<file path="src/rtl/alu_mp_seq.sv">
// rtl/alu_mp_seq.sv - multi-precision sequencer for the 16-bit 181/182 ALU
// Walks one wide operation through the ALU one word per cycle, LSB word first.
module alu_mp_seq #(
   parameter int WORD   = 16,
   parameter int NWORDS = 4
) (
   input  logic                   clk,
   input  logic                   rst_n,
   input  logic                   req_valid,
   output logic                   req_ready,
   input  logic [WORD*NWORDS-1:0] req_a,
   input  logic [WORD*NWORDS-1:0] req_b,
   input  logic [3:0]             req_op,
   input  logic                   req_mode,
   input  logic                   req_carry_n,
   output logic                   resp_valid,
   input  logic                   resp_ready,
   output logic [WORD*NWORDS-1:0] resp_result,
   output logic                   resp_carry_n,
   output logic                   resp_equal,
   output logic [WORD-1:0]        alu_a,
   output logic [WORD-1:0]        alu_b,
   output logic [3:0]             alu_op,
   output logic                   alu_mode,
   output logic                   alu_carry_n,
   input  logic [WORD-1:0]        alu_out,
   input  logic                   alu_carry_out,
   input  logic                   alu_equal
);

   localparam int W  = WORD * NWORDS;
   localparam int IW = (NWORDS > 1) ? $clog2(NWORDS) : 1;

   typedef enum logic [1:0] {IDLE, RUN, DONE} state_t;

   state_t          state;
   state_t          state_nxt;
   logic [W-1:0]    a_reg;
   logic [W-1:0]    b_reg;
   logic [W-1:0]    acc;
   logic [W-1:0]    acc_nxt;
   logic [3:0]      op_reg;
   logic            mode_reg;
   logic            carry_reg;
   logic            eq_acc;
   logic [IW-1:0]   idx;
   logic            last;

   assign last = (idx == IW'(NWORDS - 1));

   always_ff @(posedge clk or negedge rst_n) begin
      if (!rst_n) begin
         state <= IDLE;
      end else begin
         state <= state_nxt;
      end
   end

   always_comb begin
      state_nxt = state;
      case (state)
         IDLE:    if (req_valid)  state_nxt = RUN;
         RUN:     if (last)       state_nxt = DONE;
         DONE:    if (resp_ready) state_nxt = IDLE;
         default: state_nxt = IDLE;
      endcase
   end

   always_comb begin
      req_ready   = (state == IDLE);
      resp_valid  = (state == DONE);
      alu_op      = op_reg;
      alu_mode    = mode_reg;
      alu_a       = '0;
      alu_b       = '0;
      alu_carry_n = 1'b1;
      if (state == RUN) begin
         alu_a       = a_reg[idx*WORD +: WORD];
         alu_b       = b_reg[idx*WORD +: WORD];
         alu_carry_n = carry_reg;
      end
   end

   // Merge the current ALU word so the final edge can publish the full result at once.
   always_comb begin
      acc_nxt = acc;
      acc_nxt[idx*WORD +: WORD] = alu_out;
   end

   always_ff @(posedge clk or negedge rst_n) begin
      if (!rst_n) begin
         a_reg        <= '0;
         b_reg        <= '0;
         acc          <= '0;
         op_reg       <= '0;
         mode_reg     <= 1'b0;
         carry_reg    <= 1'b1;
         eq_acc       <= 1'b0;
         idx          <= '0;
         resp_result  <= '0;
         resp_carry_n <= 1'b1;
         resp_equal   <= 1'b0;
      end else begin
         case (state)
            IDLE: begin
               if (req_valid) begin
                  a_reg     <= req_a;
                  b_reg     <= req_b;
                  op_reg    <= req_op;
                  mode_reg  <= req_mode;
                  carry_reg <= req_carry_n;
                  eq_acc    <= 1'b1;
                  idx       <= '0;
               end
            end
            RUN: begin
               acc       <= acc_nxt;
               carry_reg <= alu_carry_out;
               eq_acc    <= eq_acc & alu_equal;
               if (last) begin
                  idx          <= '0;
                  resp_result  <= acc_nxt;
                  resp_carry_n <= alu_carry_out;
                  resp_equal   <= eq_acc & alu_equal;
               end else begin
                  idx <= idx + IW'(1);
               end
            end
            default: ;
         endcase
      end
   end

endmodule

</file>
<file path="config.mk">
export PLATFORM = asap7
export DESIGN_NAME = alu_mp_seq
export DESIGN_NICKNAME = d
export VERILOG_FILES = /design/src/rtl/alu_mp_seq.sv
export SDC_FILE = /design/constraint.sdc
export NUM_CORES = 1
export LEC_CHECK = 0
export BUFFER_PORTS_ARGS = -buffer_cell BUFx2_ASAP7_75t_R
export CORE_MARGIN = 1.2
export CORE_UTILIZATION = 37
export CORNER = BC
export CTS_CLUSTER_DIAMETER = 40
export DETAILED_ROUTE_END_ITERATION = 7
export HOLD_SLACK_MARGIN = 15.0
export PLACE_DENSITY = 0.69
export SLEW_MARGIN = 20
export SYNTH_ARGS = -nofsm -noshare
export SYNTH_HDL_FRONTEND = slang
export SYNTH_SLANG_ARGS = --single-unit
export TNS_END_PERCENT = 50
</file>
<file path="constraint.sdc">
# times in ps, capacitances in fF
create_clock -name clk -period 220 [get_ports clk]
set_clock_uncertainty 10 [all_clocks]
set_input_delay 22 -clock clk [delete_from_list [all_inputs] [get_ports clk]]
set_output_delay 22 -clock clk [all_outputs]
set_load 2 [all_outputs]
</file>
# After elaboration in Yosys (flattened, before gate mapping)
# Index checks and enable logic that the tools add are counted.
[classes]
addsub = 2
bitwise = 1
muxes = 15
reduce_logical = 6
n_eq_ne = 6
n_shift = 4
[op_table]
columns = ["op", "n"]
rows = [
  ["$shiftx A64 B7 Y16", 2],
  ["$bwmux W64", 1],
  ["$shift A16 B34 Y64 const A", 1],
  ["$shiftx A16 B34 Y64", 1],
  ["$neg A6 Y34", 1],
  ["$mux W16", 2],
  ["$mux W2", 5],
  ["$pmux W2 S3", 1],
  ["$reduce_and A2 Y1", 3],
  ["$eq A2 B2 Y1 const B", 2],
  ["$ne A2 B2 Y1 const B", 2],
  ["$pmux W1 S2", 2],
  ["$pmux W2 S2", 1],
  ["$mux W1", 3],
  ["$reduce_and A3 Y1", 1],
  ["$add A2 B1 Y2 const B", 1],
  ["$eq A2 B1 Y1 const B", 1],
  ["$logic_not A2 Y1", 1],
  ["$ne A2 B1 Y1 const B", 1],
  ["$reduce_bool A2 Y1", 1],
  ["$and A1 B1 Y1", 1],
]
[totals]
output_inout_bits = 106
ff_bits = 269
in_bits = 156

# Logic depth before layout (Yosys ltp)
# Gate-level depths: netlist of the first run.
[depth]
depth_word = 3
ltp_mapped = 6
depth_no_buf = 3

# Worst setup path before layout of the first run
# No wires, ideal clock.
[synth_path]
path_type = "register -> output"
startpoint = "register idx[0]"
endpoint = "output port alu_a[10]"
t_required_ps = 188.0
stages_incl_launch_ff = 7
slack_ps = 34.5
t_arrival_ps = 153.5
n_path_buf = 3
cell_sequence = "DFFASRHQNx1 BUFx6f INVx3 BUFx6f BUFx3 NAND2x1 AO33x2"
[synth_via]
elab_chain_len = 2
[synth_rtl]
columns = ["element", "line", "text"]
rows = [
  ["start: declaration", "46", "logic [IW-1:0] idx;"],
  ["start signal: assignment", "126", "idx <= idx + IW'(1);"],
  ["$shiftx A64 B7 Y16", "78", "alu_a = a_reg[idx*WORD +: WORD];"],
  ["$mux W16", "77", "if (state == RUN) begin"],
  ["end: declaration", "21", "output logic [WORD-1:0] alu_a,"],
]
# Every way passes these cells.

# Worst setup path after layout of the first run
[layout_path]
startpoint = "register idx[0]"
endpoint = "output port alu_a[7]"
# Same word-level chain as after synthesis.

==> impl_metrics.csv, run 1 <==
group,metric,value,unit
status,outcome,"finished, violations left",
status,violations,"setup timing",
clocking,cts_buffer_depth,3,
yosys,ys_top_cells_by_area,"DFFASRHQNx1 54%, AO21x1 8.6%, NOR2x1 6.5%, NAND2x1 6.3%, AND4x1 4.6%",
setup_path,crit_chain,"INVx3, BUFx12f, NAND2x1, AO33x2, BUFx3",
timing,timing.hold.ws,15.51,ps
run,drv_cap,0,
timing,rsz0062_at_grt,"yes",
timing,drv_slew,0,
setup_path,cp_slowest_stage_delay,53,ps
cells_and_area,multi_input_area,65.89,µm²
cells_and_area,n_antenna_cell,0,
grt,first_global_vias,13526,
clocking,cts_num_sinks,253,
setup_path,end_kind,"primary output",
yosys,synth-seq-area-share,53.84,%
die,start_util,37.71,%
timing,maxSlewHeadroom,50.36,%
cells_and_area,instances_no_fill,2586,
detailed_routing,wl_m2,1779,µm
clocking,h-tree-depth,1,
detailed_routing,drtAntennaViolNets,0,
timing,fin_crit,265.0,ps
grt,busiest_layer,"M2",
yosys,yosysTopAreaCell,"DFFASRHQNx1",
cells_and_area,drive_gt1_share,49.30,%
yosys,synthCells,1160,
timing,setup_viol,35,
timing,finalHoldViolCount,0,
yosys,yosysWarnings,1,
placed_design,placed_area,207.7,µm²
yosys,synth.avg_cell_area,0.1536,µm²
pwr,peakVddDrop,15.54,mV
setup_path,cp_data_required_time,188,ps
grt,grtUsagem3,19.51,%
grt,grt_max_degree,80,
yosys,synthesis.area,178.1,µm²
worst_hold_path,min_path_type,"in2reg",
setup_path,critPathTopFamily,"buffers and inverters",
cells_and_area,final_core_util,57.67,%
die,dieHeight,24.34,µm
cells_and_area,nNetsFinal,2575,
clocking,clk_latency,63,ps
placed_design,place_congestion,0.5514,
placed_design,dp.cells,1784,
cells_and_area,fin_area,272.4,µm²
pwr,power_density,38430,mW/mm²
timing,period_share,120.4,%
clocking,cts_tree,"built",
detailed_routing,first_iter_violations,496,
placed_design,dp_slack,21.16,ps
die,num_rows,80,
grt,grt.m4_usage,2.918,%
detailed_routing,drt-pass1-iter-count,4,
grt,grt_pass1_wl,7319,µm
timing,worst_slack,-44.98,ps
setup_path,slowest_stage,"DFFASRHQNx1",
setup_path,critPathMaxFanout,19,
timing,worst-slew-pin-transition,158.8,ps
cells_and_area,area_growth,52.94,%
placed_design,portBuffers,261,
die,die_x,24.34,µm
pwr,p_leak,133.3,nW
cells_and_area,fillCellCount,1871,
setup_path,crit_path_start_kind,"flip-flop",
cells_and_area,seq_area,95.91,µm²
die,core_region_area,472.4,µm²
detailed_routing,vias,17489,
detailed_routing,wl_m4,895,µm
clocking,clk_pin_slew,13,ps
setup_path,crit_buf_inv,3,
detailed_routing,drc,0,
detailed_routing,routedWlPerCell,2.340,µm
detailed_routing,dr_wl_m3,3129,µm
die,pin_count,262,
clocking,cts_root_buf,"BUFx8",
grt,grt-ovfl-total,0,
setup_path,critical_path_class,"reg2out",
grt,grtUsagem2,21.78,%
detailed_routing,wirelength,6052,µm
detailed_routing,via_per_inst,6.763,
yosys,synth-seq-cells,253,
die,die-area,592.5,µm²
placed_design,dpl.hpwl,3124,µm
yosys,synth_cell_types,29,
setup_path,cp.arrival,233,ps
timing,fmax,3.774,GHz
grt,track_usage,9.407,%
clocking,numCtsBuffers,15,
yosys,synth_top_area_share,53.84,%
==> worst reg2reg max path, stage by stage (launching register included) <==
cell and delay [ps]:
DFFASRHQNx1 50, BUFx3 21, BUFx6f 16, AND3x4 22, BUFx6f 18, BUFx6f 34, NOR2x1 23, AO21x1 15
==> synthesized netlist by cell type <==
master       count
AOI21x1         49
OR4x2            2
INVx1          124
AO21x1         175
AO22x1           1
AO33x2          32
NOR2x2           1
AND2x4           2
AO21x2          27
INVx3            2
BUFx6f          18
AND4x1          81
BUFx4f           4
BUFx12f         12
DFFASRHQNx1    253
BUFx3           19
OR4x1            1
AO32x1           1
AND5x1          17
AND2x2           2
AO221x1          1
TIEHIx1          1
AND3x1          21
NOR2x1         133
OAI21x1          1
NAND2x1        129
OR3x1            1
OA21x2           2
BUFx2           48
==> cell type report <==
type / instances / share of cell area [%]
inverter: 126 / 2.066
tap: 160 / 1.713
timing repair buffer: 1091 / 30.67
tie: 253 / 4.062
clock buffer: 21 / 1.921
multi-input combinational: 679 / 24.19
sequential: 253 / 35.20
clock inverter: 3 / 0.1820
==> through the flow <==
step	total power, mW	setup TNS (ps)
finish	10.47	-1210
global route	10.76	-1439
CTS	9.993	-1072
detailed placement	8.336	0
global placement	8.293	0
floorplan	7.478	0
==> worst paths after layout <==
kind	startpoint	to	slack (ps)	depth (start not counted)
setup / recovery	idx[0]	alu_a[7]	-45	5
hold / removal	resp_ready	state[1]	16	7
setup reg to reg	state[1]	a_reg[39]	-3	7
hold reg to reg	resp_result[10]	resp_result[10]	29	1
max in group asynchronous	rst_n	acc[46]	85	6
min in group asynchronous	rst_n	acc[0]	23	6
==> power breakdown <==
part / switching [mW] / leakage, nW / total, mW / internal (mW)
registers: 0.740 / 29.2 / 3.73 / 2.99
clock network: 0.620 / 5.32 / 1.29 / 0.667
logic: 2.75 / 98.8 / 5.45 / 2.71
total: 4.11 / 133 / 10.5 / 6.36
==> placed cells by master (no fill, tap or decap), types with 2 or more instances in the layout <==
master	n
AND5x1	17
BUFx12f	5
BUFx8	4
NOR2x1	133
AND3x1	19
BUFx4f	3
INVx1	122
TIEHIx1	253
AO21x1	175
AND2x4	2
AO21x2	27
BUFx6f	30
BUFx12	2
INVx2	2
DFFASRHQNx1	253
OA21x2	2
AOI21x1	49
AND3x4	2
AO33x2	32
NAND2x2	6
BUFx3	46
INVx3	3
AND4x1	81
OR4x2	3
BUFx2	1008
BUFx16f	12
NAND2x1	123
==> metal layers <==
metal	part of all wire, %	vias up
M4	15	242
M6	0	0
M2	29	9248
M1	-	6153
M3	52	1846
M5	4.1	0
M7	0	-
==> logic make-up (layout without fill, tap and decap cells) <==
logic type	after synthesis	in the layout	synth area share (%)
other	1	253	0.02456
buffers and inverters	227	1241	9.528
flip-flops	253	253	53.84
AND/OR/NAND/NOR	390	390	20.23
AO/OA/AOI/OAI	289	289	16.37
==> timing repair <==
action | 4_1_cts | 5_1_grt
gates resized for setup | 32 | 31
gates cloned | 2 | 2
setup buffers | 5 | 0
pin swaps | 6 | 3
hold buffers | 366 | 403
endpoints found under the hold margin | 458 | 164
setup endpoints to repair | 34 | 54
Power figures use the tool's default switching activity.
==> run 2: changes to the inputs <==
ABC_AREA = 1   (was not set)
PLACE_DENSITY = 0.68   (was 0.69)
SETUP_SLACK_MARGIN = 5.0   (was not set)
==> impl_metrics.csv, run 2 <==
group,metric,value,unit
yosys,synth_compound_area_share,24.90,%
yosys,synth_top_area_share,47.59,%
grt,track_usage,9.407,%
placed_design,portBuffers,261,
setup_path,critPathMaxFanout,6,
worst_hold_path,hold_start,"alu_out[6]",
timing,fmax,3.929,GHz
placed_design,dp.cells,1996,
detailed_routing,drt-pass1-iter-count,4,
setup_path,crit_buf_inv,4,
yosys,yosysWarnings,1,
status,outcome,"finished, violations left",
clocking,cts_tree,"built",
pwr,power_density,37250,mW/mm²
yosys,async_flop_share,100.0,%
clocking,clk_latency,66,ps
die,core_region_area,534.1,µm²
detailed_routing,via_per_inst,6.522,
die,die_x,25.74,µm
cells_and_area,n_antenna_cell,0,
yosys,synth_comb_area_leader,"compound AO/OA/AOI/OAI gates",
clocking,cts_buffer_depth,3,
die,pin_count,262,
cells_and_area,instances_no_fill,2816,
placed_design,placed_area,237.9,µm²
setup_path,slowest_stage,"DFFASRHQNx1",
run,drv_cap,0,
cells_and_area,mostFrequentLayoutCells,"1009 x BUFx2, 253 x DFFASRHQNx1, 253 x TIEHIx1",
timing,worst-slew-pin-transition,197.1,ps
setup_path,cp_slowest_stage_delay,50,ps
setup_path,reg2reg_to,"resp_result[41]",
yosys,synth-seq-area-share,47.59,%
setup_path,crit_path_start_kind,"flip-flop",
setup_path,crit_chain,"BUFx6f, INVx8, BUFx12f, NOR2x1, OAI21x1, AOI21x1, BUFx3",
clocking,numCtsBuffers,15,
yosys,synthCells,1346,
timing,finalHoldViolCount,0,
yosys,synth-seq-cells,253,
setup_path,cp_data_required_time,188,ps
detailed_routing,drc,0,
cells_and_area,fin_area,309.6,µm²
timing,rsz0062_at_grt,"yes",
setup_path,cp.arrival,223,ps
die,dieHeight,25.74,µm
setup_path,end_kind,"primary output",
clocking,cts_num_sinks,253,
timing,worst_slack,-34.50,ps
grt,grt-ovfl-total,0,
cells_and_area,drive_gt1_share,48.07,%
grt,busiest_layer,"M2",
worst_hold_path,min_path_type,"in2reg",
placed_design,place_congestion,0.5517,
die,num_rows,85,
grt,grt_pass1_wl,8147,µm
detailed_routing,vias,18366,
die,start_util,37.73,%
die,die-area,662.4,µm²
yosys,ys_top_cells_by_area,"DFFASRHQNx1 48%, OAI21x1 14%, AOI21x1 10%, NAND2x1 8.3%, NOR2x1 7.9%",
worst_hold_path,holdPathStages,7,
pwr,peakVddDrop,11.71,mV
timing,drv_slew,0,
detailed_routing,drtAntennaViolNets,0,
placed_design,dpl.hpwl,3504,µm
yosys,synthAdderAreaFrac,0,%
detailed_routing,first_iter_violations,303,
status,violations,"setup timing",
setup_path,timing.rr.start,"state[1]",
clocking,cts_root_buf,"BUFx8",
yosys,yosys.area_share.simple,21.24,%
yosys,synthesis.area,201.5,µm²
grt,grt_max_degree,50,
clocking,clk_pin_slew,14,ps
setup_path,critical_path_class,"reg2out",
yosys,yosysMostFrequentCell,"DFFASRHQNx1",
timing,fin_crit,254.5,ps
yosys,yosysTopAreaCell,"DFFASRHQNx1",
detailed_routing,routedWlPerCell,2.255,µm
pwr,p_leak,158.6,nW
grt,grtUsagem2,20.93,%
timing,maxSlewHeadroom,38.42,%
yosys,synth_xor_area_share,0,%
cells_and_area,nNetsFinal,2794,
timing,period_share,115.7,%
cells_and_area,layout_commonest_cell,"BUFx2",
setup_path,critPathTopFamily,"buffers and inverters",
grt,grt.m4_usage,2.697,%
timing,setup_viol,44,
worst_hold_path,holdPathEnd,"resp_result[54]",
grt,first_global_vias,15145,
yosys,synth.avg_cell_area,0.1497,µm²
cells_and_area,area_growth,53.65,%
yosys,yosys-top-cells-count,"253 x DFFASRHQNx1, 249 x OAI21x1, 191 x NAND2x1",
setup_path,reg2reg_slack,-5,ps
timing,timing.hold.ws,16.95,ps
yosys,synth_ff_type,"DFFASRHQNx1",
detailed_routing,wirelength,6351,µm
setup_path,reg2reg_depth,9,
yosys,synth_cell_types,19,
grt,grtUsagem3,20.14,%
clocking,h-tree-depth,1,
## run 2: changes by cell type in the layout (fill, tap and decap cells not counted), sizes merged, moves of 17 or more
| cell | change |
|---|---|
| AND2 | +47 |
| AND3 | -20 |
| AND4 | -81 |
| AND5 | -17 |
| AO21 | -199 |
| AO33 | -32 |
| AOI21 | +130 |
| BUF | +36 |
| INV | -27 |
| NAND2 | +64 |
| NAND3 | +32 |
| NOR2 | +49 |
| OAI21 | +248 |
## run 2: through the flow
step                      total power, mW  setup WS, ps  TNS [ps]  utilization (%)
final                               11.53        -34.50     -1079            57.97
after global routing                11.89        -46.46     -1596            57.97
after CTS                           11.04        -30.22    -933.6            52.16
after detailed placement            9.177         8.651         0            44.53
after global placement              9.118         9.946         0            44.53
after floorplan                     7.940         28.92         0                -
## run 2: power by group
part | switching [mW] | internal [mW]
sequential | 0.731 | 2.98
clock | 0.617 | 0.693
combinational | 3.82 | 2.70
total | 5.16 | 6.37
## run 2: cell type report
class	count	area, µm²
clock buffers	23	5.526
fillers	2248	224.5
inverters	98	4.476
repair buffers	1125	90.76
well taps	170	4.957
tie cells	253	11.07
repair inverters	1	0.1021
flip-flops and latches	253	95.91
clock inverters	2	0.1604
multi-input cells	891	96.67
## run 2: worst max-delay path by stage
stage          startpoint  cells past startpoint  slack, ps              end
2_1_floorplan      idx[1]                      6         29         alu_a[0]
3_3_place_gp       idx[0]                      6         10  resp_result[61]
3_5_place_dp       idx[0]                      6          9  resp_result[60]
4_1_cts            idx[0]                      6        -30        alu_a[10]
5_1_grt            idx[0]                      7        -46         alu_b[6]
6_report           idx[0]                      7        -35         alu_a[6]
## run 2: timing repair
action,in CTS,in global routing
setup endpoints to repair,36,107
hold endpoints to repair,505,129
gates resized for setup,91,66
gates cloned,4,4
setup buffers,8,7
pin swaps,18,13
hold buffers,407,366
## run 2: cells by family (layout without fill, tap and decap cells)
kind of cell / after synthesis / after routing
buffers and inverters: 201 / 1249
AOI/OAI and AO/OA: 431 / 431
other: 1 / 253
and+or+nand+nor: 460 / 460
DFF: 253 / 253
## run 2: worst reg2reg max path, delay by kind of cell (launching register included)
family	cells	stage delay, ps
buffers and inverters	6	111
AO/OA/AOI/OAI	2	30
AND/OR/NAND/NOR	1	9
flip-flops	1	49
## run 2: per-layer routing
| layer | wire length [µm] | vias up |
|---|---|---|
| M1 | - | 6637 |
| M2 | 1984 | 10087 |
| M3 | 3417 | 1413 |
| M5 | 250 | 2 |
| M4 | 695 | 227 |
| M7 | 0 | - |
| M6 | 3 | 0 |
